This design was run with modified .lib files in place of the original ASAP7 PDK's. Gate delays, capacitances and power were changed (see the excerpt below), so these are not the results of the original ASAP7. The PDK's .lef, .gds and wire RC files are unchanged.

[src/rtl/mem_port_arbiter_if.sv]
// External io bus of the CPU top as seen by the fetch/data port arbiter.
// master = arbiter side, slave = memory/peripheral bus side.
interface mem_port_arbiter_if #(
    parameter int DATA_W = 32
);
    logic [DATA_W-1:0] io_addr;
    logic              io_read;
    logic              io_write;
    logic              burst;
    logic [2:0]        burst_size;
    logic              read_ready;
    logic [DATA_W-1:0] io_wdata;
    logic [1:0]        io_byte_size;
    logic [DATA_W-1:0] io_rdata;
    logic              io_ready;

    modport master (
        output io_addr, io_read, io_write, burst, burst_size, read_ready,
               io_wdata, io_byte_size,
        input  io_rdata, io_ready
    );

    modport slave (
        input  io_addr, io_read, io_write, burst, burst_size, read_ready,
               io_wdata, io_byte_size,
        output io_rdata, io_ready
    );
endinterface

[src/rtl/mem_port_arbiter.sv]
// Shares one single-beat io bus between instruction fetch and data load/store,
// with fetch starvation protection and a per-transaction bus timeout.
module mem_port_arbiter #(
    parameter int DATA_W     = 32,
    parameter int STARVE_MAX = 4,
    parameter int TIMEOUT    = 255
) (
    input  logic              clk,
    input  logic              rst,
    input  logic              inst_read_en,
    input  logic [DATA_W-1:0] inst_read_addr,
    output logic [DATA_W-1:0] inst_rdata,
    output logic              inst_read_ready,
    input  logic              read_en,
    input  logic              write_en,
    input  logic [DATA_W-1:0] mem_addr,
    input  logic [DATA_W-1:0] wdata,
    input  logic [1:0]        byte_size,
    output logic [DATA_W-1:0] rdata,
    output logic              mem_busy,
    output logic              mem_ready,
    mem_port_arbiter_if.master io,
    output logic              bus_err
);
    localparam logic [3:0] STREAK_MAX = STARVE_MAX[3:0];
    localparam logic [9:0] TMO_MAX    = TIMEOUT[9:0];

    typedef enum logic [1:0] {IDLE, INST, DATA, RESP} state_t;

    state_t            state, state_nxt;
    logic              grant_inst, grant_data, done, abort;
    logic              data_req;
    logic [3:0]        streak;
    logic [9:0]        tmo_cnt;
    logic [DATA_W-1:0] addr_q, wdata_q;
    logic [1:0]        size_q;
    logic              read_q, write_q;

    assign data_req = read_en | write_en;
    assign mem_busy = data_req & ~mem_ready;

    assign io.io_addr      = addr_q;
    assign io.io_wdata     = wdata_q;
    assign io.io_byte_size = size_q;
    assign io.io_read      = read_q;
    assign io.io_write     = write_q;
    assign io.read_ready   = read_q;
    assign io.burst        = 1'b0;
    assign io.burst_size   = '0;

    always_ff @(posedge clk or posedge rst) begin
        if (rst) state <= IDLE;
        else     state <= state_nxt;
    end

    always_comb begin
        state_nxt  = state;
        grant_inst = 1'b0;
        grant_data = 1'b0;
        done       = 1'b0;
        abort      = 1'b0;
        case (state)
            IDLE: begin
                // Data normally wins; a saturated streak hands the bus to a waiting fetch.
                if (data_req && !(inst_read_en && streak == STREAK_MAX)) begin
                    grant_data = 1'b1;
                    state_nxt  = DATA;
                end else if (inst_read_en) begin
                    grant_inst = 1'b1;
                    state_nxt  = INST;
                end
            end
            INST, DATA: begin
                if (io.io_ready) begin
                    done      = 1'b1;
                    state_nxt = RESP;
                end else if (TIMEOUT != 0 && tmo_cnt == TMO_MAX) begin
                    abort     = 1'b1;
                    state_nxt = RESP;
                end
            end
            default: state_nxt = IDLE;
        endcase
    end

    always_ff @(posedge clk or posedge rst) begin
        if (rst) begin
            addr_q          <= '0;
            wdata_q         <= '0;
            size_q          <= '0;
            read_q          <= 1'b0;
            write_q         <= 1'b0;
            streak          <= '0;
            tmo_cnt         <= '0;
            inst_rdata      <= '0;
            rdata           <= '0;
            inst_read_ready <= 1'b0;
            mem_ready       <= 1'b0;
            bus_err         <= 1'b0;
        end else begin
            inst_read_ready <= 1'b0;
            mem_ready       <= 1'b0;
            bus_err         <= 1'b0;
            if (grant_inst) begin
                addr_q  <= inst_read_addr;
                wdata_q <= '0;
                size_q  <= 2'b10;
                read_q  <= 1'b1;
                write_q <= 1'b0;
                streak  <= '0;
                tmo_cnt <= 10'd1;
            end else if (grant_data) begin
                addr_q  <= mem_addr;
                wdata_q <= wdata;
                size_q  <= byte_size;
                read_q  <= ~write_en;
                write_q <= write_en;
                if (streak != STREAK_MAX) streak <= streak + 4'd1;
                tmo_cnt <= 10'd1;
            end else if (done || abort) begin
                // Response registers load on entry to RESP so the pulse spans exactly that state.
                read_q  <= 1'b0;
                write_q <= 1'b0;
                tmo_cnt <= '0;
                bus_err <= abort;
                if (state == INST) begin
                    inst_read_ready <= 1'b1;
                    inst_rdata      <= (done && read_q) ? io.io_rdata : '0;
                end else begin
                    mem_ready <= 1'b1;
                    rdata     <= (done && read_q) ? io.io_rdata : '0;
                end
            end else if ((state == INST || state == DATA) && tmo_cnt != '1) begin
                tmo_cnt <= tmo_cnt + 10'd1;
            end
        end
    end
endmodule

[src/flat_wrapper.sv]
// flat-port wrapper written by rule: the top's interface ports become plain ports
module mem_port_arbiter_flat 
#(
    parameter int DATA_W     = 32,
    parameter int STARVE_MAX = 4,
    parameter int TIMEOUT    = 255
)
  (clk, rst, inst_read_en, inst_read_addr, inst_rdata, inst_read_ready, read_en, write_en, mem_addr, wdata, byte_size, rdata, mem_busy, mem_ready, bus_err, io_io_addr, io_io_read, io_io_write, io_burst, io_burst_size, io_read_ready, io_io_wdata, io_io_byte_size, io_io_rdata, io_io_ready);
  mem_port_arbiter_if #(.DATA_W(DATA_W)) io_i ();
  input  logic clk;
  input  logic rst;
  input  logic inst_read_en;
  input  logic [DATA_W-1:0] inst_read_addr;
  output logic [DATA_W-1:0] inst_rdata;
  output logic inst_read_ready;
  input  logic read_en;
  input  logic write_en;
  input  logic [DATA_W-1:0] mem_addr;
  input  logic [DATA_W-1:0] wdata;
  input  logic [1:0] byte_size;
  output logic [DATA_W-1:0] rdata;
  output logic mem_busy;
  output logic mem_ready;
  output logic bus_err;
  output wire logic [$bits(io_i.io_addr)-1:0] io_io_addr;
  output wire logic [$bits(io_i.io_read)-1:0] io_io_read;
  output wire logic [$bits(io_i.io_write)-1:0] io_io_write;
  output wire logic [$bits(io_i.burst)-1:0] io_burst;
  output wire logic [$bits(io_i.burst_size)-1:0] io_burst_size;
  output wire logic [$bits(io_i.read_ready)-1:0] io_read_ready;
  output wire logic [$bits(io_i.io_wdata)-1:0] io_io_wdata;
  output wire logic [$bits(io_i.io_byte_size)-1:0] io_io_byte_size;
  input wire logic [$bits(io_i.io_rdata)-1:0] io_io_rdata;
  input wire logic [$bits(io_i.io_ready)-1:0] io_io_ready;
  assign io_io_addr = io_i.io_addr;
  assign io_io_read = io_i.io_read;
  assign io_io_write = io_i.io_write;
  assign io_burst = io_i.burst;
  assign io_burst_size = io_i.burst_size;
  assign io_read_ready = io_i.read_ready;
  assign io_io_wdata = io_i.io_wdata;
  assign io_io_byte_size = io_i.io_byte_size;
  assign io_i.io_rdata = io_io_rdata;
  assign io_i.io_ready = io_io_ready;
  mem_port_arbiter #(.DATA_W(DATA_W), .STARVE_MAX(STARVE_MAX), .TIMEOUT(TIMEOUT)) u_core (.clk(clk), .rst(rst), .inst_read_en(inst_read_en), .inst_read_addr(inst_read_addr), .inst_rdata(inst_rdata), .inst_read_ready(inst_read_ready), .read_en(read_en), .write_en(write_en), .mem_addr(mem_addr), .wdata(wdata), .byte_size(byte_size), .rdata(rdata), .mem_busy(mem_busy), .mem_ready(mem_ready), .io(io_i), .bus_err(bus_err));
endmodule
[config.mk]
export PLATFORM = asap7
export DESIGN_NAME = mem_port_arbiter_flat
export DESIGN_NICKNAME = d
export VERILOG_FILES = /design/src/rtl/mem_port_arbiter_if.sv /design/src/rtl/mem_port_arbiter.sv /design/src/flat_wrapper.sv
export SDC_FILE = /design/constraint.sdc
export NUM_CORES = 1
export LEC_CHECK = 0
export BUFFER_PORTS_ARGS = -buffer_cell BUFx2_ASAP7_75t_R
export CAP_MARGIN = 20
export CORE_ASPECT_RATIO = 2
export CORE_MARGIN = 2.5
export CORE_UTILIZATION = 50
export CORNER = TC
export CTS_BUF_LIST = BUFx4_ASAP7_75t_R BUFx8_ASAP7_75t_R BUFx16f_ASAP7_75t_R
export DETAILED_ROUTE_END_ITERATION = 8
export GPL_TIMING_DRIVEN = 0
export HOLD_SLACK_MARGIN = 2.0
export MAX_ROUTING_LAYER = M5
export PLACE_DENSITY_LB_ADDON = 0.3
export SYNTH_ARGS = -nofsm -noshare
export SYNTH_HDL_FRONTEND = slang
export SYNTH_SLANG_ARGS = --single-unit
export TC_NLDM_LIB_FILES = /design/modified/asap7sc7p5t_AO_RVT_TT_nldm_211120.lib /design/modified/asap7sc7p5t_INVBUF_RVT_TT_nldm_220122.lib /design/modified/asap7sc7p5t_OA_RVT_TT_nldm_211120.lib /design/modified/asap7sc7p5t_SIMPLE_RVT_TT_nldm_211120.lib /design/modified/asap7sc7p5t_SEQ_RVT_TT_nldm_220123.lib
export TNS_END_PERCENT = 100
[constraint.sdc]
# times in ps, capacitances in fF
create_clock -name clk -period 550 [get_ports clk]
set_input_delay 110 -clock clk [delete_from_list [all_inputs] [get_ports clk]]
set_output_delay 110 -clock clk [all_outputs]
set_load 5 [all_outputs]
[asap7_excerpts/config.mk]
# Excerpt of asap7/config.mk
# A value set with ?= is a default, which the design's own settings replace.
export DONT_USE_CELLS          = *x1p*_ASAP7* *xp*_ASAP7*
export DONT_USE_CELLS          += SDF* ICG*
export PLACE_DENSITY ?= 0.60
export MIN_ROUTING_LAYER       ?= M2
export MIN_CLK_ROUTING_LAYER   ?= M4
export MAX_ROUTING_LAYER       ?= M7
[asap7_excerpts/tech.lef]
# Excerpt of asap7/lef/asap7_tech_1x_201209.lef
LAYER M1
  TYPE ROUTING ;
  DIRECTION VERTICAL ;
  PITCH 0.036 ;
  WIDTH 0.018 ;
END M1
LAYER M2
  TYPE ROUTING ;
  DIRECTION HORIZONTAL ;
  WIDTH 0.018 ;
  PITCH 0.045 0.036 ;
END M2
LAYER M3
  TYPE ROUTING ;
  DIRECTION VERTICAL ;
  PITCH 0.036 ;
  WIDTH 0.018 ;
END M3
LAYER M4
  TYPE ROUTING ;
  DIRECTION HORIZONTAL ;
  PITCH 0.048 ;
  WIDTH 0.024 ;
END M4
LAYER M5
  TYPE ROUTING ;
  DIRECTION VERTICAL ;
  PITCH 0.048 ;
  WIDTH 0.024 ;
END M5
LAYER M6
  TYPE ROUTING ;
  DIRECTION HORIZONTAL ;
  PITCH 0.064 ;
  WIDTH 0.032 ;
END M6
LAYER M7
  TYPE ROUTING ;
  DIRECTION VERTICAL ;
  PITCH 0.064 ;
  WIDTH 0.032 ;
  TYPE ROUTING ;
  DIRECTION VERTICAL ;
END M7
# Excerpt of asap7/lef/asap7sc7p5t_28_R_1x_220121a.lef
SITE asap7sc7p5t
  CLASS CORE ;
  SIZE 0.054 BY 0.270 ;
END asap7sc7p5t
[asap7_excerpts/setRC.tcl]
# Excerpt of asap7/setRC.tcl
# Resistance in kohm and capacitance in fF, per um of wire. Final timing uses extracted values instead.
set_layer_rc -layer M2 -resistance 4.62311E-02 -capacitance 1.84542E-01
set_layer_rc -layer M3 -resistance 3.63251E-02 -capacitance 1.53955E-01
set_layer_rc -layer M4 -resistance 2.03083E-02 -capacitance 1.89434E-01
set_layer_rc -layer M5 -resistance 1.93005E-02 -capacitance 1.71593E-01
set_layer_rc -layer M6 -resistance 1.18619E-02 -capacitance 1.76146E-01
set_layer_rc -layer M7 -resistance 1.25311E-02 -capacitance 1.47030E-01
set_wire_rc -signal -resistance 3.23151E-02 -capacitance 1.73323E-01
set_wire_rc -clock -resistance 5.13971E-02 -capacitance 1.44549E-01
[asap7_excerpts/modified/cells.lib]
/* modified .lib (not the original values) */
/* An excerpt, not the whole library; the values are the modified ones that the flow read. Cells:
   for some kinds of gate, the type with the most instances after synthesis (run 1). Some cells of
   the worst setup path after layout (run 1) are included. Delay tables are given for some arcs of
   that path, cut to the rows and columns near its slews and loads. Where several tables fit an
   arc's edges, the slowest sets its delay; tables that set no delay on this path are left out. The
   other tables are samples, cut to their first index points. All files have the units and
   conditions of the first. Everything else is left out. */
/* /design/modified/asap7sc7p5t_AO_RVT_TT_nldm_211120.lib (modified) */
library (asap7sc7p5t_AO_RVT_TT_nldm_211120) {
  delay_model : table_lookup;
  capacitive_load_unit (1,ff);
  leakage_power_unit : "1pW";
  time_unit : "1ps";
  voltage_unit : "1V";
  nom_voltage : 0.7;
  lu_table_template (delay_template_7x7_x1) {
    variable_1 : input_net_transition;
    variable_2 : total_output_net_capacitance;
  }
  cell (AO21x1_ASAP7_75t_R) {
    area : 0.08748;
    leakage_power () {
      value : 82.5064;
    }
    pin (Y) {
      direction : output;
      function : "(A1 * A2) + (B)";
    }
    pin (A1) {
      direction : input;
      capacitance : 0.522663;
      rise_capacitance : 0.522663;
      fall_capacitance : 0.51463;
    }
    pin (A2) {
      direction : input;
      capacitance : 0.535819;
      rise_capacitance : 0.535819;
      fall_capacitance : 0.535433;
    }
    pin (B) {
      direction : input;
      capacitance : 0.536493;
      rise_capacitance : 0.530639;
      fall_capacitance : 0.536493;
    }
  }
  cell (AO222x2_ASAP7_75t_R) {
    area : 0.17496;
    pin (Y) {
      direction : output;
      function : "(A1 * A2) + (B1 * B2) + (C1 * C2)";
      timing () {
        related_pin : "C1";
        timing_sense : positive_unate;
        timing_type : combinational;
        when : "(A1 * !A2 * B1 * !B2 * C2)";
        cell_rise (delay_template_7x7_x1) {
          index_1 ("40, 80, 160");
          index_2 ("1.44, 2.88, 5.76");
          values ( \
            "35.7647, 39.9249, 46.9006", \
            "44.248, 48.615, 55.7804", \
            "55.6159, 60.2698, 67.7135" \
          );
        }
      }
    }
    pin (A1) {
      direction : input;
      capacitance : 0.515081;
      rise_capacitance : 0.508317;
      fall_capacitance : 0.515081;
    }
    pin (A2) {
      direction : input;
      capacitance : 0.483786;
      rise_capacitance : 0.48378;
      fall_capacitance : 0.483786;
    }
    pin (B1) {
      direction : input;
      capacitance : 0.511734;
      rise_capacitance : 0.505497;
      fall_capacitance : 0.511734;
    }
    pin (B2) {
      direction : input;
      capacitance : 0.469103;
      rise_capacitance : 0.469103;
      fall_capacitance : 0.467919;
    }
    pin (C1) {
      direction : input;
      capacitance : 0.553795;
      rise_capacitance : 0.553795;
      fall_capacitance : 0.552949;
    }
    pin (C2) {
      direction : input;
      capacitance : 0.51304;
      rise_capacitance : 0.51304;
      fall_capacitance : 0.50628;
    }
  }
}
/* /design/modified/asap7sc7p5t_INVBUF_RVT_TT_nldm_220122.lib (modified) */
library (asap7sc7p5t_INVBUF_RVT_TT_nldm_211120) {
  lu_table_template (delay_template_7x7_x1) {
    variable_1 : input_net_transition;
    variable_2 : total_output_net_capacitance;
  }
  power_lut_template (power_template_7x7_x1) {
    variable_1 : input_transition_time;
    variable_2 : total_output_net_capacitance;
  }
  cell (BUFx2_ASAP7_75t_R) {
    area : 0.0729;
    leakage_power () {
      value : 81.8556;
    }
    pin (Y) {
      direction : output;
      function : "A";
      timing () {
        related_pin : "A";
        timing_sense : positive_unate;
        timing_type : combinational;
        cell_rise (delay_template_7x7_x1) {
          index_1 ("10, 20, 40");
          index_2 ("5.76, 11.52, 23.04");
          values ( \
            "48.8151, 68.608, 107.875", \
            "54.2404, 74.0286, 113.377", \
            "63.8514, 83.7243, 122.972" \
          );
        }
      }
    }
    pin (A) {
      direction : input;
      capacitance : 0.528936;
      rise_capacitance : 0.528936;
      fall_capacitance : 0.528888;
    }
  }
  cell (BUFx6f_ASAP7_75t_R) {
    area : 0.1458;
    pin (Y) {
      direction : output;
      function : "A";
      timing () {
        related_pin : "A";
        timing_sense : positive_unate;
        timing_type : combinational;
        cell_rise (delay_template_7x7_x1) {
          index_1 ("20, 40, 80");
          index_2 ("5.76, 11.52, 23.04");
          values ( \
            "38.0674, 45.3617, 59.0177", \
            "46.768, 54.1425, 67.8667", \
            "58.6591, 66.1619, 79.9038" \
          );
        }
      }
    }
    pin (A) {
      direction : input;
      capacitance : 1.19084;
      rise_capacitance : 1.18967;
      fall_capacitance : 1.19084;
    }
  }
  cell (INVx1_ASAP7_75t_R) {
    area : 0.04374;
    leakage_power () {
      value : 21.4867;
    }
    pin (Y) {
      direction : output;
      function : "!A";
      timing () {
        related_pin : "A";
        timing_sense : negative_unate;
        timing_type : combinational;
        cell_rise (delay_template_7x7_x1) {
          index_1 ("5, 10, 20");
          index_2 ("0.72, 1.44");
          values ( \
            "8.63394, 12.3016", \
            "10.8742, 14.5199", \
            "14.4915, 19.0857" \
          );
        }
      }
      internal_power () {
        related_pin : "A";
        rise_power (power_template_7x7_x1) {
          index_1 ("5, 10");
          index_2 ("0.72, 1.44, 2.88");
          values ( \
            "0.10334, 0.106043, 0.10787", \
            "0.0988014, 0.101352, 0.102133" \
          );
        }
      }
    }
    pin (A) {
      direction : input;
      capacitance : 0.508341;
      rise_capacitance : 0.508341;
      fall_capacitance : 0.508111;
    }
  }
}
/* /design/modified/asap7sc7p5t_OA_RVT_TT_nldm_211120.lib (modified) */
library (asap7sc7p5t_OA_RVT_TT_nldm_211120) {
  lu_table_template (delay_template_7x7_x1) {
    variable_1 : input_net_transition;
    variable_2 : total_output_net_capacitance;
  }
  cell (OA211x2_ASAP7_75t_R) {
    area : 0.11664;
    leakage_power () {
      value : 60.2095;
    }
    pin (Y) {
      direction : output;
      function : "(A1 * B * C) + (A2 * B * C)";
    }
    pin (A1) {
      direction : input;
      capacitance : 0.53202;
      rise_capacitance : 0.526604;
      fall_capacitance : 0.53202;
    }
    pin (A2) {
      direction : input;
      capacitance : 0.56343;
      rise_capacitance : 0.56315;
      fall_capacitance : 0.56343;
    }
    pin (B) {
      direction : input;
      capacitance : 0.429255;
      rise_capacitance : 0.429255;
      fall_capacitance : 0.422428;
    }
    pin (C) {
      direction : input;
      capacitance : 0.440855;
      rise_capacitance : 0.440855;
      fall_capacitance : 0.431483;
    }
  }
  cell (OA31x2_ASAP7_75t_R) {
    area : 0.2187;
    pin (Y) {
      direction : output;
      function : "(A1 * B1) + (A2 * B1) + (A3 * B1)";
      timing () {
        related_pin : "A3";
        timing_sense : positive_unate;
        timing_type : combinational;
        cell_rise (delay_template_7x7_x1) {
          index_1 ("40, 80");
          index_2 ("5.76, 11.52");
          values ( \
            "83.6348, 105.508", \
            "99.2374, 121.732" \
          );
        }
      }
    }
    pin (A1) {
      direction : input;
      capacitance : 0.961114;
      rise_capacitance : 0.943464;
      fall_capacitance : 0.961114;
    }
    pin (A2) {
      direction : input;
      capacitance : 0.966086;
      rise_capacitance : 0.950203;
      fall_capacitance : 0.966086;
    }
    pin (A3) {
      direction : input;
      capacitance : 1.15937;
      rise_capacitance : 1.15937;
      fall_capacitance : 1.15777;
    }
    pin (B1) {
      direction : input;
      capacitance : 0.546962;
      rise_capacitance : 0.546962;
      fall_capacitance : 0.538513;
    }
  }
}
/* /design/modified/asap7sc7p5t_SIMPLE_RVT_TT_nldm_211120.lib (modified) */
library (asap7sc7p5t_SIMPLE_RVT_TT_nldm_211120) {
  lu_table_template (delay_template_7x7_x1) {
    variable_1 : input_net_transition;
    variable_2 : total_output_net_capacitance;
  }
  power_lut_template (power_template_7x7_x1) {
    variable_1 : input_transition_time;
    variable_2 : total_output_net_capacitance;
  }
  cell (AND5x1_ASAP7_75t_R) {
    area : 0.11664;
    leakage_power () {
      value : 46.8877;
    }
    pin (Y) {
      direction : output;
      function : "(A * B * C * D * E)";
      timing () {
        related_pin : "A";
        timing_sense : positive_unate;
        timing_type : combinational;
        cell_rise (delay_template_7x7_x1) {
          index_1 ("5, 10, 20");
          index_2 ("5.76, 11.52, 23.04");
          values ( \
            "93.6088, 133.614, 211.25", \
            "95.4956, 135.477, 213.182", \
            "99.4187, 139.456, 217.105" \
          );
        }
      }
      internal_power () {
        related_pin : "E";
        rise_power (power_template_7x7_x1) {
          index_1 ("5, 10, 20");
          index_2 ("5.76, 11.52");
          values ( \
            "0.169989, 0.174094", \
            "0.167439, 0.171573", \
            "0.163449, 0.167811" \
          );
        }
      }
    }
    pin (A) {
      direction : input;
      capacitance : 0.438136;
      rise_capacitance : 0.436512;
      fall_capacitance : 0.438136;
    }
    pin (B) {
      direction : input;
      capacitance : 0.397513;
      rise_capacitance : 0.397513;
      fall_capacitance : 0.388433;
    }
    pin (C) {
      direction : input;
      capacitance : 0.396724;
      rise_capacitance : 0.396724;
      fall_capacitance : 0.386653;
    }
    pin (D) {
      direction : input;
      capacitance : 0.397947;
      rise_capacitance : 0.397947;
      fall_capacitance : 0.386977;
    }
    pin (E) {
      direction : input;
      capacitance : 0.42927;
      rise_capacitance : 0.42927;
      fall_capacitance : 0.417448;
    }
  }
  cell (NAND2x1_ASAP7_75t_R) {
    area : 0.08748;
    leakage_power () {
      value : 42.8807;
    }
    pin (Y) {
      direction : output;
      function : "(!A) + (!B)";
      timing () {
        related_pin : "A";
        timing_sense : negative_unate;
        timing_type : combinational;
        cell_rise (delay_template_7x7_x1) {
          index_1 ("40, 80, 160");
          index_2 ("0.72, 1.44, 2.88, 5.76");
          values ( \
            "33.7038, 40.0061, 50.7894, 69.0801", \
            "46.1221, 55.059, 69.4443, 92.1881", \
            "63.8845, 76.0814, 95.6989, 127.172" \
          );
        }
      }
    }
    pin (A) {
      direction : input;
      capacitance : 1.109;
      rise_capacitance : 1.109;
      fall_capacitance : 1.06845;
    }
    pin (B) {
      direction : input;
      capacitance : 1.10917;
      rise_capacitance : 1.1075;
      fall_capacitance : 1.10917;
    }
  }
  cell (NOR2x1_ASAP7_75t_R) {
    area : 0.08748;
    leakage_power () {
      value : 46.7758;
    }
    pin (Y) {
      direction : output;
      function : "(!A * !B)";
      timing () {
        related_pin : "A";
        timing_sense : negative_unate;
        timing_type : combinational;
        cell_rise (delay_template_7x7_x1) {
          index_1 ("5, 10");
          index_2 ("0.72, 1.44");
          values ( \
            "10.4457, 13.6034", \
            "12.138, 15.3206" \
          );
        }
      }
    }
    pin (A) {
      direction : input;
      capacitance : 0.791074;
      rise_capacitance : 0.761357;
      fall_capacitance : 0.791074;
    }
    pin (B) {
      direction : input;
      capacitance : 0.803572;
      rise_capacitance : 0.803572;
      fall_capacitance : 0.801621;
    }
  }
  cell (OR2x2_ASAP7_75t_R) {
    area : 0.08748;
    leakage_power () {
      value : 117.145;
    }
    pin (Y) {
      direction : output;
      function : "(A) + (B)";
      timing () {
        related_pin : "A";
        timing_sense : positive_unate;
        timing_type : combinational;
        cell_rise (delay_template_7x7_x1) {
          index_1 ("5, 10");
          index_2 ("1.44, 2.88");
          values ( \
            "31.9601, 37.7878", \
            "35.0075, 40.8627" \
          );
        }
      }
    }
    pin (A) {
      direction : input;
      capacitance : 0.582725;
      rise_capacitance : 0.569777;
      fall_capacitance : 0.582725;
    }
    pin (B) {
      direction : input;
      capacitance : 0.598879;
      rise_capacitance : 0.598879;
      fall_capacitance : 0.597493;
    }
  }
  cell (TIEHIx1_ASAP7_75t_R) {
    area : 0.04374;
    leakage_power () {
      value : 0.333197;
    }
    pin (H) {
      direction : output;
      function : "1";
    }
  }
  cell (XOR2x2_ASAP7_75t_R) {
    area : 0.16038;
    leakage_power () {
      value : 136.398;
    }
    pin (Y) {
      direction : output;
      function : "(A * !B) + (!A * B)";
      timing () {
        related_pin : "A";
        timing_sense : positive_unate;
        timing_type : combinational;
        when : "!B";
        cell_rise (delay_template_7x7_x1) {
          index_1 ("5, 10, 20");
          index_2 ("1.44, 2.88, 5.76");
          values ( \
            "37.1797, 43.4852, 54.2918", \
            "39.1267, 45.4279, 56.2343", \
            "42.7369, 49.0087, 59.7774" \
          );
        }
      }
    }
    pin (A) {
      direction : input;
      capacitance : 0.828753;
      rise_capacitance : 0.755232;
      fall_capacitance : 0.828753;
    }
    pin (B) {
      direction : input;
      capacitance : 0.874828;
      rise_capacitance : 0.874828;
      fall_capacitance : 0.867903;
    }
  }
}
/* /design/modified/asap7sc7p5t_SEQ_RVT_TT_nldm_220123.lib (modified) */
library (asap7sc7p5t_SEQ_RVT_TT_nldm_220123) {
  lu_table_template (delay_template_7x7) {
    variable_1 : input_net_transition;
    variable_2 : total_output_net_capacitance;
  }
  power_lut_template (passive_power_template_7x1) {
    variable_1 : input_transition_time;
  }
  cell (DFFASRHQNx1_ASAP7_75t_R) {
    area : 0.37908;
    leakage_power () {
      value : 147.163;
    }
    pin (QN) {
      direction : output;
      function : "IQN";
      timing () {
        related_pin : "CLK";
        timing_sense : non_unate;
        timing_type : rising_edge;
        cell_fall (delay_template_7x7) {
          index_1 ("10, 20, 40");
          index_2 ("5.76, 11.52");
          values ( \
            "149.922, 189.269", \
            "156.043, 195.393", \
            "166.365, 205.744" \
          );
        }
      }
    }
    pin (CLK) {
      direction : input;
      capacitance : 0.398093;
      rise_capacitance : 0.398093;
      fall_capacitance : 0.396543;
      internal_power () {
        when : "(!D * !RESETN * !SETN * !QN)";
        rise_power (passive_power_template_7x1) {
          index_1 ("5, 10, 20");
          values ( \
            "0.419212, 0.41465, 0.406988" \
          );
        }
      }
    }
    pin (D) {
      direction : input;
      capacitance : 0.483044;
      rise_capacitance : 0.483044;
      fall_capacitance : 0.480529;
    }
    pin (RESETN) {
      direction : input;
      capacitance : 0.636219;
      rise_capacitance : 0.636219;
      fall_capacitance : 0.634099;
    }
    pin (SETN) {
      direction : input;
      capacitance : 0.928327;
      rise_capacitance : 0.926426;
      fall_capacitance : 0.928327;
    }
    ff (IQN,IQNN) {
      clear : "!SETN";
      clocked_on : "CLK";
      next_state : "!D";
      preset : "!RESETN";
    }
  }
}
(results with the modified .lib)
## The excerpt's cells in the synthesized netlist (run 1)

Cells by type:

| library cell | number | area of all instances (µm²) |
|---|---|---|
| DFFASRHQNx1 | 151 | 57.241 |
| INVx1 | 147 | 6.430 |
| AO21x1 | 68 | 5.949 |
| AND5x1 | 64 | 7.465 |
| BUFx2 | 50 | 3.645 |
| OA211x2 | 40 | 4.666 |
| OR2x2 | 39 | 3.412 |
| AO222x2 | 32 | 5.599 |
| NAND2x1 | 8 | 0.700 |
| NOR2x1 | 7 | 0.612 |
| BUFx6f | 4 | 0.583 |
| OA31x2 | 2 | 0.437 |
| XOR2x2 | 2 | 0.321 |
| TIEHIx1 | 1 | 0.044 |
| other types (15) | 52 | 5.351 |
| total | 667 | 102.454 |

## Slew, load and delay along the final worst setup path (run 1)

Extracted parasitics: loads include the wires, and delays are computed at the effective capacitance, not at the whole load.

| launch | value |
|---|---|
| path type | reg-to-reg |
| clock arrival at the launching flip-flop | 194.9 ps |

Arcs:

| library cell | arc | edges | input wire delay (ps) | input slew (ps) | fanout | load capacitance (fF) | cell delay (ps) |
|---|---|---|---|---|---|---|---|
| DFFASRHQNx1 | CLK -> QN | rise -> fall | 0.0 | 28.2 | 7 | 5.79 | 159.9 |
| NAND2x1 | A -> Y | fall -> rise | 0.9 | 105.6 | 2 | 2.09 | 69.0 |
| OA31x2 | A3 -> Y | rise -> rise | 0.3 | 72.9 | 5 | 6.72 | 99.7 |
| BUFx6f | A -> Y | rise -> rise | 1.2 | 69.1 | 10 | 9.42 | 59.1 |
| BUFx2 | A -> Y | rise -> rise | 2.5 | 36.4 | 10 | 8.38 | 70.7 |
| AO222x2 | C1 -> Y | rise -> rise | 0.8 | 72.8 | 1 | 1.58 | 43.1 |

| end of the path | value |
|---|---|
| data arrival time | 702.3 ps |
| data required time | 708.7 ps |
| slack | 6.4 ps |

(results with the modified .lib)
==> results of run 1 <==
## flip-flops by register name, summed over array words and instances, names as in the netlist
name	flops
u_core.inst_rdata	32
u_core.tmo_cnt	10
u_core.io.io_write	1
u_core.io.io_wdata	32
u_core.bus_err	1
u_core.io.io_read	1
u_core.state	2
u_core.inst_read_ready	1
u_core.io.io_byte_size	2
u_core.io.io_addr	32
u_core.rdata	32
u_core.mem_ready	1
u_core.streak	4
## area by class of cell
cell class              count  area share, %
clock inverters            12          0.562
flip-flops and latches    151           34.5
plain buffers              58           2.86
clock buffers              20           3.47
repair buffers            612           27.5
well taps                 148           2.60
inverters                 147           3.91
multi-input cells         307           20.5
tie cells                 155           4.09
## routing by layer
metal / GRT usage, % / vias up / wire length (µm)
M5: 4.44 / 0 / 240
M3: 25.1 / 1268 / 2150
M1: - / 3738 / -
M7: - / - / 0
M6: - / 0 / 0
M2: 20.0 / 5642 / 1100
M4: 5.95 / 185 / 593
## per-stage QoR
step / util, % / power, µW
after floorplan: - / 1580
after global placement: 66.4 / 1830
after detailed placement: 66.9 / 1840
after CTS: 79.8 / 2240
after global routing: 82.7 / 2340
final: 82.7 / 2290
## cells in the mapped netlist (all sizes together)
| library cell | instances |
|---|---|
| AND3 | 3 |
| AO21 | 68 |
| NAND2 | 8 |
| TIEHI | 1 |
| AO32 | 2 |
| NOR3 | 1 |
| XNOR2 | 1 |
| XOR2 | 2 |
| OR3 | 9 |
| AND5 | 64 |
| OA211 | 40 |
| INV | 147 |
| OR4 | 4 |
| AO222 | 32 |
| NOR2 | 7 |
| TIELO | 1 |
| OA31 | 2 |
| BUF | 60 |
| OAI21 | 8 |
| AND2 | 7 |
| OR5 | 1 |
| AO221 | 2 |
| DFFASRHQN | 151 |
| OR2 | 39 |
| AND4 | 1 |
| AOI221 | 1 |
| OA21 | 5 |
## cell families (layout without fill, tap and decap cells)
group           Yosys count  in the layout
other cells               2            155
simple gates            144            144
buf+inv                 207            849
flops                   151            151
compound gates          160            160
xor+xnor                  3              3
## how the worst max path moves through the flow
stage / from / to
finish: u_core.streak[0] / u_core.io.io_addr[5]
global route: u_core.streak[0] / u_core.io.io_addr[5]
CTS: u_core.tmo_cnt[1] / u_core.inst_read_ready
detailed placement: u_core.tmo_cnt[4] / u_core.inst_read_ready
global placement: rst / u_core.io.io_wdata[12]
floorplan: rst / u_core.bus_err
## worst max-delay path: cells and delay by family, from the launching register on
kind | cells | cell delay [ps]
and+or+nand+nor | 1 | 69
DFF | 1 | 160
buffers and inverters | 2 | 130
AOI/OAI and AO/OA | 2 | 143
## placed cells by master (no fill, tap or decap), types with 5 or more instances in the layout
master | netlist | final
NOR2x1 | 7 | 7
BUFx2 | 50 | 645
TIEHIx1 | 1 | 151
OR2x2 | 39 | 39
AND2x2 | 7 | 7
NAND2x1 | 8 | 7
DFFASRHQNx1 | 151 | 151
AO222x2 | 32 | 32
BUFx6f | 4 | 7
AO21x1 | 68 | 68
INVx1 | 147 | 146
BUFx3 | 6 | 15
OA21x2 | 5 | 5
AND5x1 | 64 | 64
OR3x1 | 9 | 9
OA211x2 | 40 | 40
OAI21x1 | 8 | 8
BUFx16f | 0 | 16
## power groups by stage
| stage | clock network, µW | registers, µW | logic, µW |
|---|---|---|---|
| 2_1_floorplan | 0 | 849 | 728 |
| 3_3_place_gp | 0 | 855 | 976 |
| 3_5_place_dp | 0 | 853 | 985 |
| 4_1_cts | 374 | 836 | 1030 |
| 5_1_grt | 385 | 848 | 1110 |
| 6_report | 373 | 843 | 1070 |
## timing repair
| action | in CTS | in global routing |
|---|---|---|
| hold endpoints to repair | 182 | 39 |
| pin swaps | 0 | 2 |
| hold buffers | 256 | 72 |
| setup buffers | 4 | 5 |
| endpoints found under the setup margin | 3 | 40 |
| cloned | 1 | 0 |
==> flow_metrics.env, run 1 <==
export IMPL_netlist_instances=667
export IMPL_cts_buffer_depth=2
export IMPL_grt_usage_pct=14.9
export IMPL_path_clk_slew_ps=28
export IMPL_synth_adder_area_share_pct=0
export IMPL_yosys_area_share_simple_pct=14.3
export IMPL_crit_chain="NAND2x1, OA31x2, BUFx6f, BUFx2, AO222x2"
export IMPL_r2r_start="u_core.streak[0]"
export IMPL_max_stage_delay_ps=160
export IMPL_fin_worst_skew_ps=11.5
export IMPL_wl_um=4080
export IMPL_worstSkewPairLatency_ps=196
export IMPL_hold_viol_final=0
export IMPL_synth_comb_area_leader="compound AO/OA/AOI/OAI gates"
export IMPL_wl_per_cell_um=2.54
export IMPL_post_dp_cell_area_um2=134
export IMPL_dp_hpwl_um=2590
export IMPL_vias=10833
export IMPL_grt_max_degree=56
export IMPL_slew_viol_final=0
export IMPL_yosys_warnings=1
export IMPL_multi_input_area_um2=34.0
export IMPL_netSwitchingPower_uw=816
export IMPL_outcome="complete, no violations"
export IMPL_synth_cell_types=29
export IMPL_die_w_um=15.1
export IMPL_clock_power_share_pct=16.3
export IMPL_ys_ff_latch=151
export IMPL_seqPwrFrac_pct=36.8
export IMPL_dr_pass1_iters=4
export IMPL_io_buffers=272
export IMPL_intPower_uw=1470
export IMPL_n_fill_cell=721
export IMPL_final_setup_tns_ps=0
export IMPL_synth_top_area_share_pct=55.9
export IMPL_combPwrFrac_pct=46.9
export IMPL_place_inst=1242
export IMPL_core_area_um2=201
export IMPL_clkSinkCount=151
export IMPL_cts_htree_levels=4
export IMPL_drive_gt1_share_pct=56.9
export IMPL_min_period_ps=544
export IMPL_diodes=0
export IMPL_crit_required_ps=709
export IMPL_yosys_area_top_type="DFFASRHQNx1"
export IMPL_cp_end_kind="flop"
export IMPL_hold_slack_ps=8.53
export IMPL_start_util_pct=51.1
export IMPL_fmax_mhz=1840
export IMPL_setup_viol=0
export IMPL_avgSynthCellArea_um2=0.154
export IMPL_viasPerCell=6.73
export IMPL_die_area_um2=382
export IMPL_reg2regPathDepth=5
export IMPL_hp_start="io_io_rdata[0]"
export IMPL_r2r_end="u_core.io.io_addr[5]"
export IMPL_rows=74
export IMPL_area_growth_pct=61.9
export IMPL_drv_cap=0
export IMPL_cts_buffers=17
export IMPL_whs_path_depth=4
export IMPL_finalCritPeriodShare_pct=98.8
export IMPL_worstSetupPathType="reg -> reg"
export IMPL_fin_cells=1610
export IMPL_post_place_ws_ps=-9.16
export IMPL_first_iter_violations=309
export IMPL_p_per_area_nw_per_um2=13800
export IMPL_leakagePower_uw=0.0710
export IMPL_min_path_type="in -> reg"
export IMPL_seqCellArea_um2=57.2
export IMPL_ff2ff_setup_slack_ps=6
export IMPL_grt_pass1_vias=9644
export IMPL_drc=0
export IMPL_cp_data_arrival_time_ps=702
export IMPL_root_buffer="BUFx4"
export IMPL_gr_total_overflow=0
export IMPL_die_h_um=25.2
export IMPL_design_area_um2=166
export IMPL_io_pins=277
export IMPL_worst_slew_pin_slew_ps=180
export IMPL_netlist_top_cells_area="DFFASRHQNx1 (56%), AND5x1 (7.3%), INVx1 (6.3%), AO21x1 (5.8%), AO222x2 (5.5%)"
export IMPL_synth_area_um2=102
export IMPL_setup_ws_ps=6.40
export IMPL_cts_tree="done"
export IMPL_critPathSlowestCell="DFFASRHQNx1"
export IMPL_fin_nets=1585
export IMPL_ys_seq_area_share_pct=55.9
export IMPL_path_max_fanout=10
export IMPL_switching_share_pct=35.6
export IMPL_synth_compound_area_share_pct=18.4
export IMPL_ir_drop_mv=6.97
export IMPL_slew_limit_headroom_pct=43.7
export IMPL_grt_pass1_wl_um=5510
export IMPL_gp_congestion=0.626
export IMPL_start_kind="flop"
export IMPL_synth_xor_xnor_area_share_pct=0.470
export IMPL_ant_nets=0
export IMPL_min_to="u_core.rdata[0]"
(Power assumes the default switching activity.)
==> inputs of run 2 (changes only) <==
- BUFFER_PORTS_ARGS: -buffer_cell BUFx2_ASAP7_75t_R -> -buffer_cell BUFx4_ASAP7_75t_R
(results with the modified .lib)
==> flow_metrics.env, run 2 (same netlist as run 1, synthesis figures left out) <==
export IMPL_outcome="complete, no violations"
export IMPL_crit_top_cell="BUFx2"
export IMPL_worstSkewPairLatency_ps=196
export IMPL_grt_pass1_wl_um=5660
export IMPL_switching_share_pct=34.1
export IMPL_start_kind="flop"
export IMPL_critPathSlowestCell="DFFASRHQNx1"
export IMPL_grt_max_degree=55
export IMPL_crit_family="buffers and inverters"
export IMPL_dr_pass1_iters=4
export IMPL_vias=10001
export IMPL_leakagePower_uw=0.0757
export IMPL_cts_tree="done"
export IMPL_path_clk_slew_ps=27
export IMPL_fmax_mhz=1830
export IMPL_clock_power_share_pct=15.6
export IMPL_first_iter_violations=352
export IMPL_crit_required_ps=733
export IMPL_gp_congestion=0.621
export IMPL_io_pins=277
export IMPL_grt_usage_pct=15.4
export IMPL_cts_buffer_depth=2
export IMPL_min_path_type="in -> reg"
export IMPL_setup_viol=0
export IMPL_gr_total_overflow=0
export IMPL_cts_htree_levels=4
export IMPL_worst_slew_pin_slew_ps=180
export IMPL_path_buf_inv=3
export IMPL_final_common_cell="BUFx4"
export IMPL_cp_data_arrival_time_ps=729
export IMPL_slew_viol_final=0
export IMPL_setup_ws_ps=3.91
export IMPL_ant_nets=0
export IMPL_fin_nets=1466
export IMPL_wl_per_cell_um=2.58
export IMPL_finalCritPeriodShare_pct=99.3
export IMPL_viasPerCell=6.71
export IMPL_drive_gt1_share_pct=53.1
export IMPL_final_setup_tns_ps=0
export IMPL_cp_end_kind="flop"
export IMPL_final_cell_mix="BUFx4 (271), BUFx2 (252), DFFASRHQNx1 (151), TIEHIx1 (151), INVx1 (146)"
export IMPL_drv_cap=0
export IMPL_area_growth_pct=61.1
export IMPL_p_per_area_nw_per_um2=14300
export IMPL_start_util_pct=51.1
export IMPL_cts_buffers=17
export IMPL_post_place_ws_ps=-12.2
export IMPL_worstSetupPathType="reg -> reg"
export IMPL_rsz0062_at_grt="true"
export IMPL_dp_hpwl_um=2640
export IMPL_max_stage_delay_ps=123
export IMPL_hold_viol_final=0
export IMPL_ir_drop_mv=6.28
export IMPL_crit_chain="BUFx2, AND2x2, OAI21x1, BUFx2, AO222x2, BUFx2"
export IMPL_root_buffer="BUFx4"
export IMPL_grt_pass1_vias=9585
export IMPL_min_period_ps=546
export IMPL_netSwitchingPower_uw=802
export IMPL_slew_limit_headroom_pct=43.8
export IMPL_wl_um=3850
export IMPL_fin_worst_skew_ps=13.1
export IMPL_drc=0
export IMPL_intPower_uw=1550
export IMPL_fin_total_pwr_uw=2350
export IMPL_rows=74
export IMPL_path_max_fanout=10
export IMPL_io_buffers=272
export IMPL_diodes=0
export IMPL_die_area_um2=382
export IMPL_core_area_um2=201
export IMPL_combPwrFrac_pct=48.7
export IMPL_die_h_um=25.2
export IMPL_seqPwrFrac_pct=35.7
export IMPL_die_w_um=15.1
export IMPL_clkSinkCount=151
## run 2: cell count changes in the layout (fill, tap and decap cells not counted), sizes merged
cell / before / now
INV: 159 / 160
OA21: 5 / 6
BUF: 690 / 569
## run 2: repair_timing
item,in CTS,in global routing
hold buffers,205,0
setup buffers,5,7
hold endpoints to repair,179,0
endpoints found under the setup margin,5,42
gates cloned,1,1
pin swaps,1,1
## run 2: layout make-up
| class | instances | area [µm²] |
|---|---|---|
| fillers | 772 | 35.6 |
| well taps | 148 | 4.32 |
| repair buffers | 492 | 44.9 |
| inverters | 147 | 6.49 |
| multi-input cells | 308 | 34.1 |
| clock inverters | 13 | 0.977 |
| clock buffers | 19 | 5.58 |
| plain buffers | 58 | 4.68 |
| flip-flops and latches | 151 | 57.2 |
| tie cells | 155 | 6.78 |
## run 2: worst paths after layout
path                                          end                  start  slack [ps]  cells after the start
hold / removal             u_core.io.io_wdata[12]              wdata[12]          11                      3
max in group asynchronous    u_core.inst_rdata[2]                    rst         386                      6
setup / recovery            u_core.io.io_addr[17]        u_core.state[0]           4                      6
hold reg to reg             u_core.inst_rdata[25]  u_core.inst_rdata[25]         106                      2
setup reg to reg            u_core.io.io_addr[17]        u_core.state[0]           4                      6
min in group asynchronous        u_core.rdata[16]                    rst          16                      5
## run 2: power by group through the flow
stage | registers [µW] | clock network (µW) | logic [µW]
floorplan | 849 | 0 | 728
global placement | 855 | 0 | 1070
detailed placement | 854 | 0 | 1080
CTS | 836 | 367 | 1120
global route | 846 | 379 | 1180
finish | 840 | 367 | 1150
## run 2: worst min-delay path, cell delays in order
cell	delay [ps]
BUFx2	25
BUFx4	43
OA211x2	58
## run 2: per-layer routing
metal	wire (µm)	GRT usage, %
M7	0	-
M6	0	-
M5	243	4.90
M4	531	5.52
M3	1990	25.8
M2	1090	21.3
## run 2: metrics by stage
step / area [µm²] / utilization [%] / hold slack, ps / cells
6_report: 165 / 82.2 / 11.3 / 1491
5_1_grt: 165 / 82.2 / 4.25 / 1491
4_1_cts: 164 / 81.8 / 4.85 / 1483
3_5_place_dp: 142 / 70.8 / 108 / 1242
3_3_place_gp: 141 / 70.4 / 108 / 1240
2_1_floorplan: 109 / - / 107 / 820
==> inputs of run 3 (changes only) <==
- CELL_PAD_IN_SITES_DETAIL_PLACEMENT: default -> 0
- CELL_PAD_IN_SITES_GLOBAL_PLACEMENT: default -> 1
- CORE_UTILIZATION: 50 -> 44
- clock period: 550 -> 640 ps (I/O delays scaled with it)
(results with the modified .lib)
==> flow_metrics.env, run 3 (same netlist as run 1, synthesis figures left out) <==
export IMPL_outcome="complete, no violations"
export IMPL_hold_viol_final=0
export IMPL_design_area_um2=150
export IMPL_die_w_um=15.8
export IMPL_grt_usage_pct=11.9
export IMPL_viasPerCell=6.62
export IMPL_grt_max_degree=52
export IMPL_dr_pass1_iters=4
export IMPL_crit_top_cell="BUFx2"
export IMPL_ant_nets=0
export IMPL_first_iter_violations=306
export IMPL_switching_share_pct=33.4
export IMPL_die_area_um2=420
export IMPL_final_cell_mix="BUFx4 (272), DFFASRHQNx1 (151), TIEHIx1 (151), INVx1 (147), AO21x1 (68)"
export IMPL_cts_tree="done"
export IMPL_routed_wl_m4_um=515
export IMPL_rows=79
export IMPL_setup_viol=0
export IMPL_drc=0
export IMPL_reg2regPathDepth=5
export IMPL_area_growth_pct=45.9
export IMPL_wl_m3_um=1470
export IMPL_fmax_mhz=1610
export IMPL_grt_pass1_wl_um=4700
export IMPL_fin_worst_skew_ps=8.43
export IMPL_p_per_area_nw_per_um2=13100
export IMPL_max_stage_delay_ps=104
export IMPL_dp_hpwl_um=2670
export IMPL_netSwitchingPower_uw=654
export IMPL_cts_buffers=17
export IMPL_intPower_uw=1300
export IMPL_grt_pass1_vias=7907
export IMPL_path_clk_slew_ps=23
export IMPL_drive_gt1_share_pct=43.9
export IMPL_crit_family="buffers and inverters"
export IMPL_io_pins=277
export IMPL_min_period_ps=621
export IMPL_post_place_ws_ps=78.0
export IMPL_m2Wirelength_um=1050
export IMPL_diodes=0
export IMPL_wl_per_cell_um=2.53
export IMPL_gp_congestion=0.597
export IMPL_clock_power_share_pct=15.9
export IMPL_post_cts_resized=0
export IMPL_r2r_start="u_core.tmo_cnt[4]"
export IMPL_fin_cells=1285
export IMPL_io_buffers=272
export IMPL_cp_end_kind="output port"
export IMPL_path_max_fanout=20
export IMPL_cts_setup_buffers=0
export IMPL_gr_total_overflow=0
export IMPL_root_buffer="BUFx8"
export IMPL_hold_slack_ps=19.2
export IMPL_combPwrFrac_pct=47.3
export IMPL_whs_path_depth=2
export IMPL_crit_chain="INVx1, BUFx2, BUFx2, BUFx4"
export IMPL_cts_htree_levels=4
export IMPL_rsz0062_at_grt="false"
export IMPL_cts_buffer_depth=2
export IMPL_seqPwrFrac_pct=36.7
export IMPL_fin_util_pct=65.2
export IMPL_core_area_um2=229
export IMPL_clkSinkCount=151
export IMPL_critPathSlowestCell="DFFASRHQNx1"
export IMPL_leakagePower_uw=0.0663
export IMPL_fin_nets=1250
export IMPL_worstSkewPairLatency_ps=142
export IMPL_final_common_cell="BUFx4"
export IMPL_crit_required_ps=512
export IMPL_worstSetupPathType="reg -> out"
export IMPL_slew_viol_final=0
export IMPL_ir_drop_mv=6.62
export IMPL_hp_start="mem_addr[10]"
export IMPL_path_buf_inv=4
export IMPL_place_inst=1253
export IMPL_wl_um=3250
export IMPL_post_dp_cell_area_um2=143
export IMPL_start_kind="flop"
export IMPL_finalCritPeriodShare_pct=97.0
export IMPL_cp_num_cells=4
export IMPL_drv_cap=0
export IMPL_min_path_type="in -> reg"
export IMPL_vias=8505
export IMPL_crit_start="u_core.io.io_read"
export IMPL_worst_slew_pin_slew_ps=127
export IMPL_start_util_pct=44.7
export IMPL_setup_ws_ps=19.0
export IMPL_ff2ff_setup_slack_ps=81
export IMPL_slew_limit_headroom_pct=60.4
export IMPL_die_h_um=26.6
export IMPL_cp_data_arrival_time_ps=493
run 3: cell types whose count changed in the layout (fill, tap and decap cells not counted), sizes merged:
cell | before | now
BUF | 569 | 355
INV | 160 | 159
OA21 | 6 | 5
run 3: power groups by stage:
stage / clock, µW / sequential, µW / combinational [µW]
5_1_grt: 326 / 725 / 966
6_report: 312 / 719 / 926
3_5_place_dp: 0 / 733 / 932
4_1_cts: 315 / 720 / 935
3_3_place_gp: 0 / 735 / 926
2_1_floorplan: 0 / 730 / 626
run 3: worst paths after layout:
check	to
worst min-delay path	u_core.io.io_addr[10]
max in group asynchronous	u_core.rdata[19]
worst max register to register	u_core.inst_read_ready
worst max-delay path	io_read_ready
min in group asynchronous	u_core.io.io_addr[11]
worst min register to register	u_core.rdata[23]
run 3: final cells by class:
type / instances / area [µm²]
fillers: 1277 / 79.7
flip-flops and latches: 151 / 57.2
multi-input cells: 307 / 33.9
repair buffers: 276 / 29.0
tie cells: 155 / 6.78
inverters: 147 / 6.47
clock buffers: 20 / 5.83
plain buffers: 59 / 4.68
well taps: 158 / 4.61
clock inverters: 12 / 0.933
run 3: routing by layer:
layer | vias to the layer above | global-route usage, % | share of wire [%]
M7 | - | - | 0
M6 | 0 | - | 0
M5 | 0 | 4.05 | 6.8
M4 | 149 | 6.24 | 16
M3 | 659 | 17.2 | 45
M2 | 4629 | 17.6 | 32
M1 | 3068 | - | -
run 3: repair_timing:
action | in CTS | in global routing
setup endpoints to repair | 1 | 0
endpoints found under the hold margin | 17 | 0
hold buffers | 1 | 0
run 3: metrics by stage:
stage	setup TNS, ps	total power (µW)
6_report	0	1960
3_5_place_dp	0	1660
5_1_grt	0	2020
2_1_floorplan	0	1360
3_3_place_gp	-10710	1660
4_1_cts	0	1970
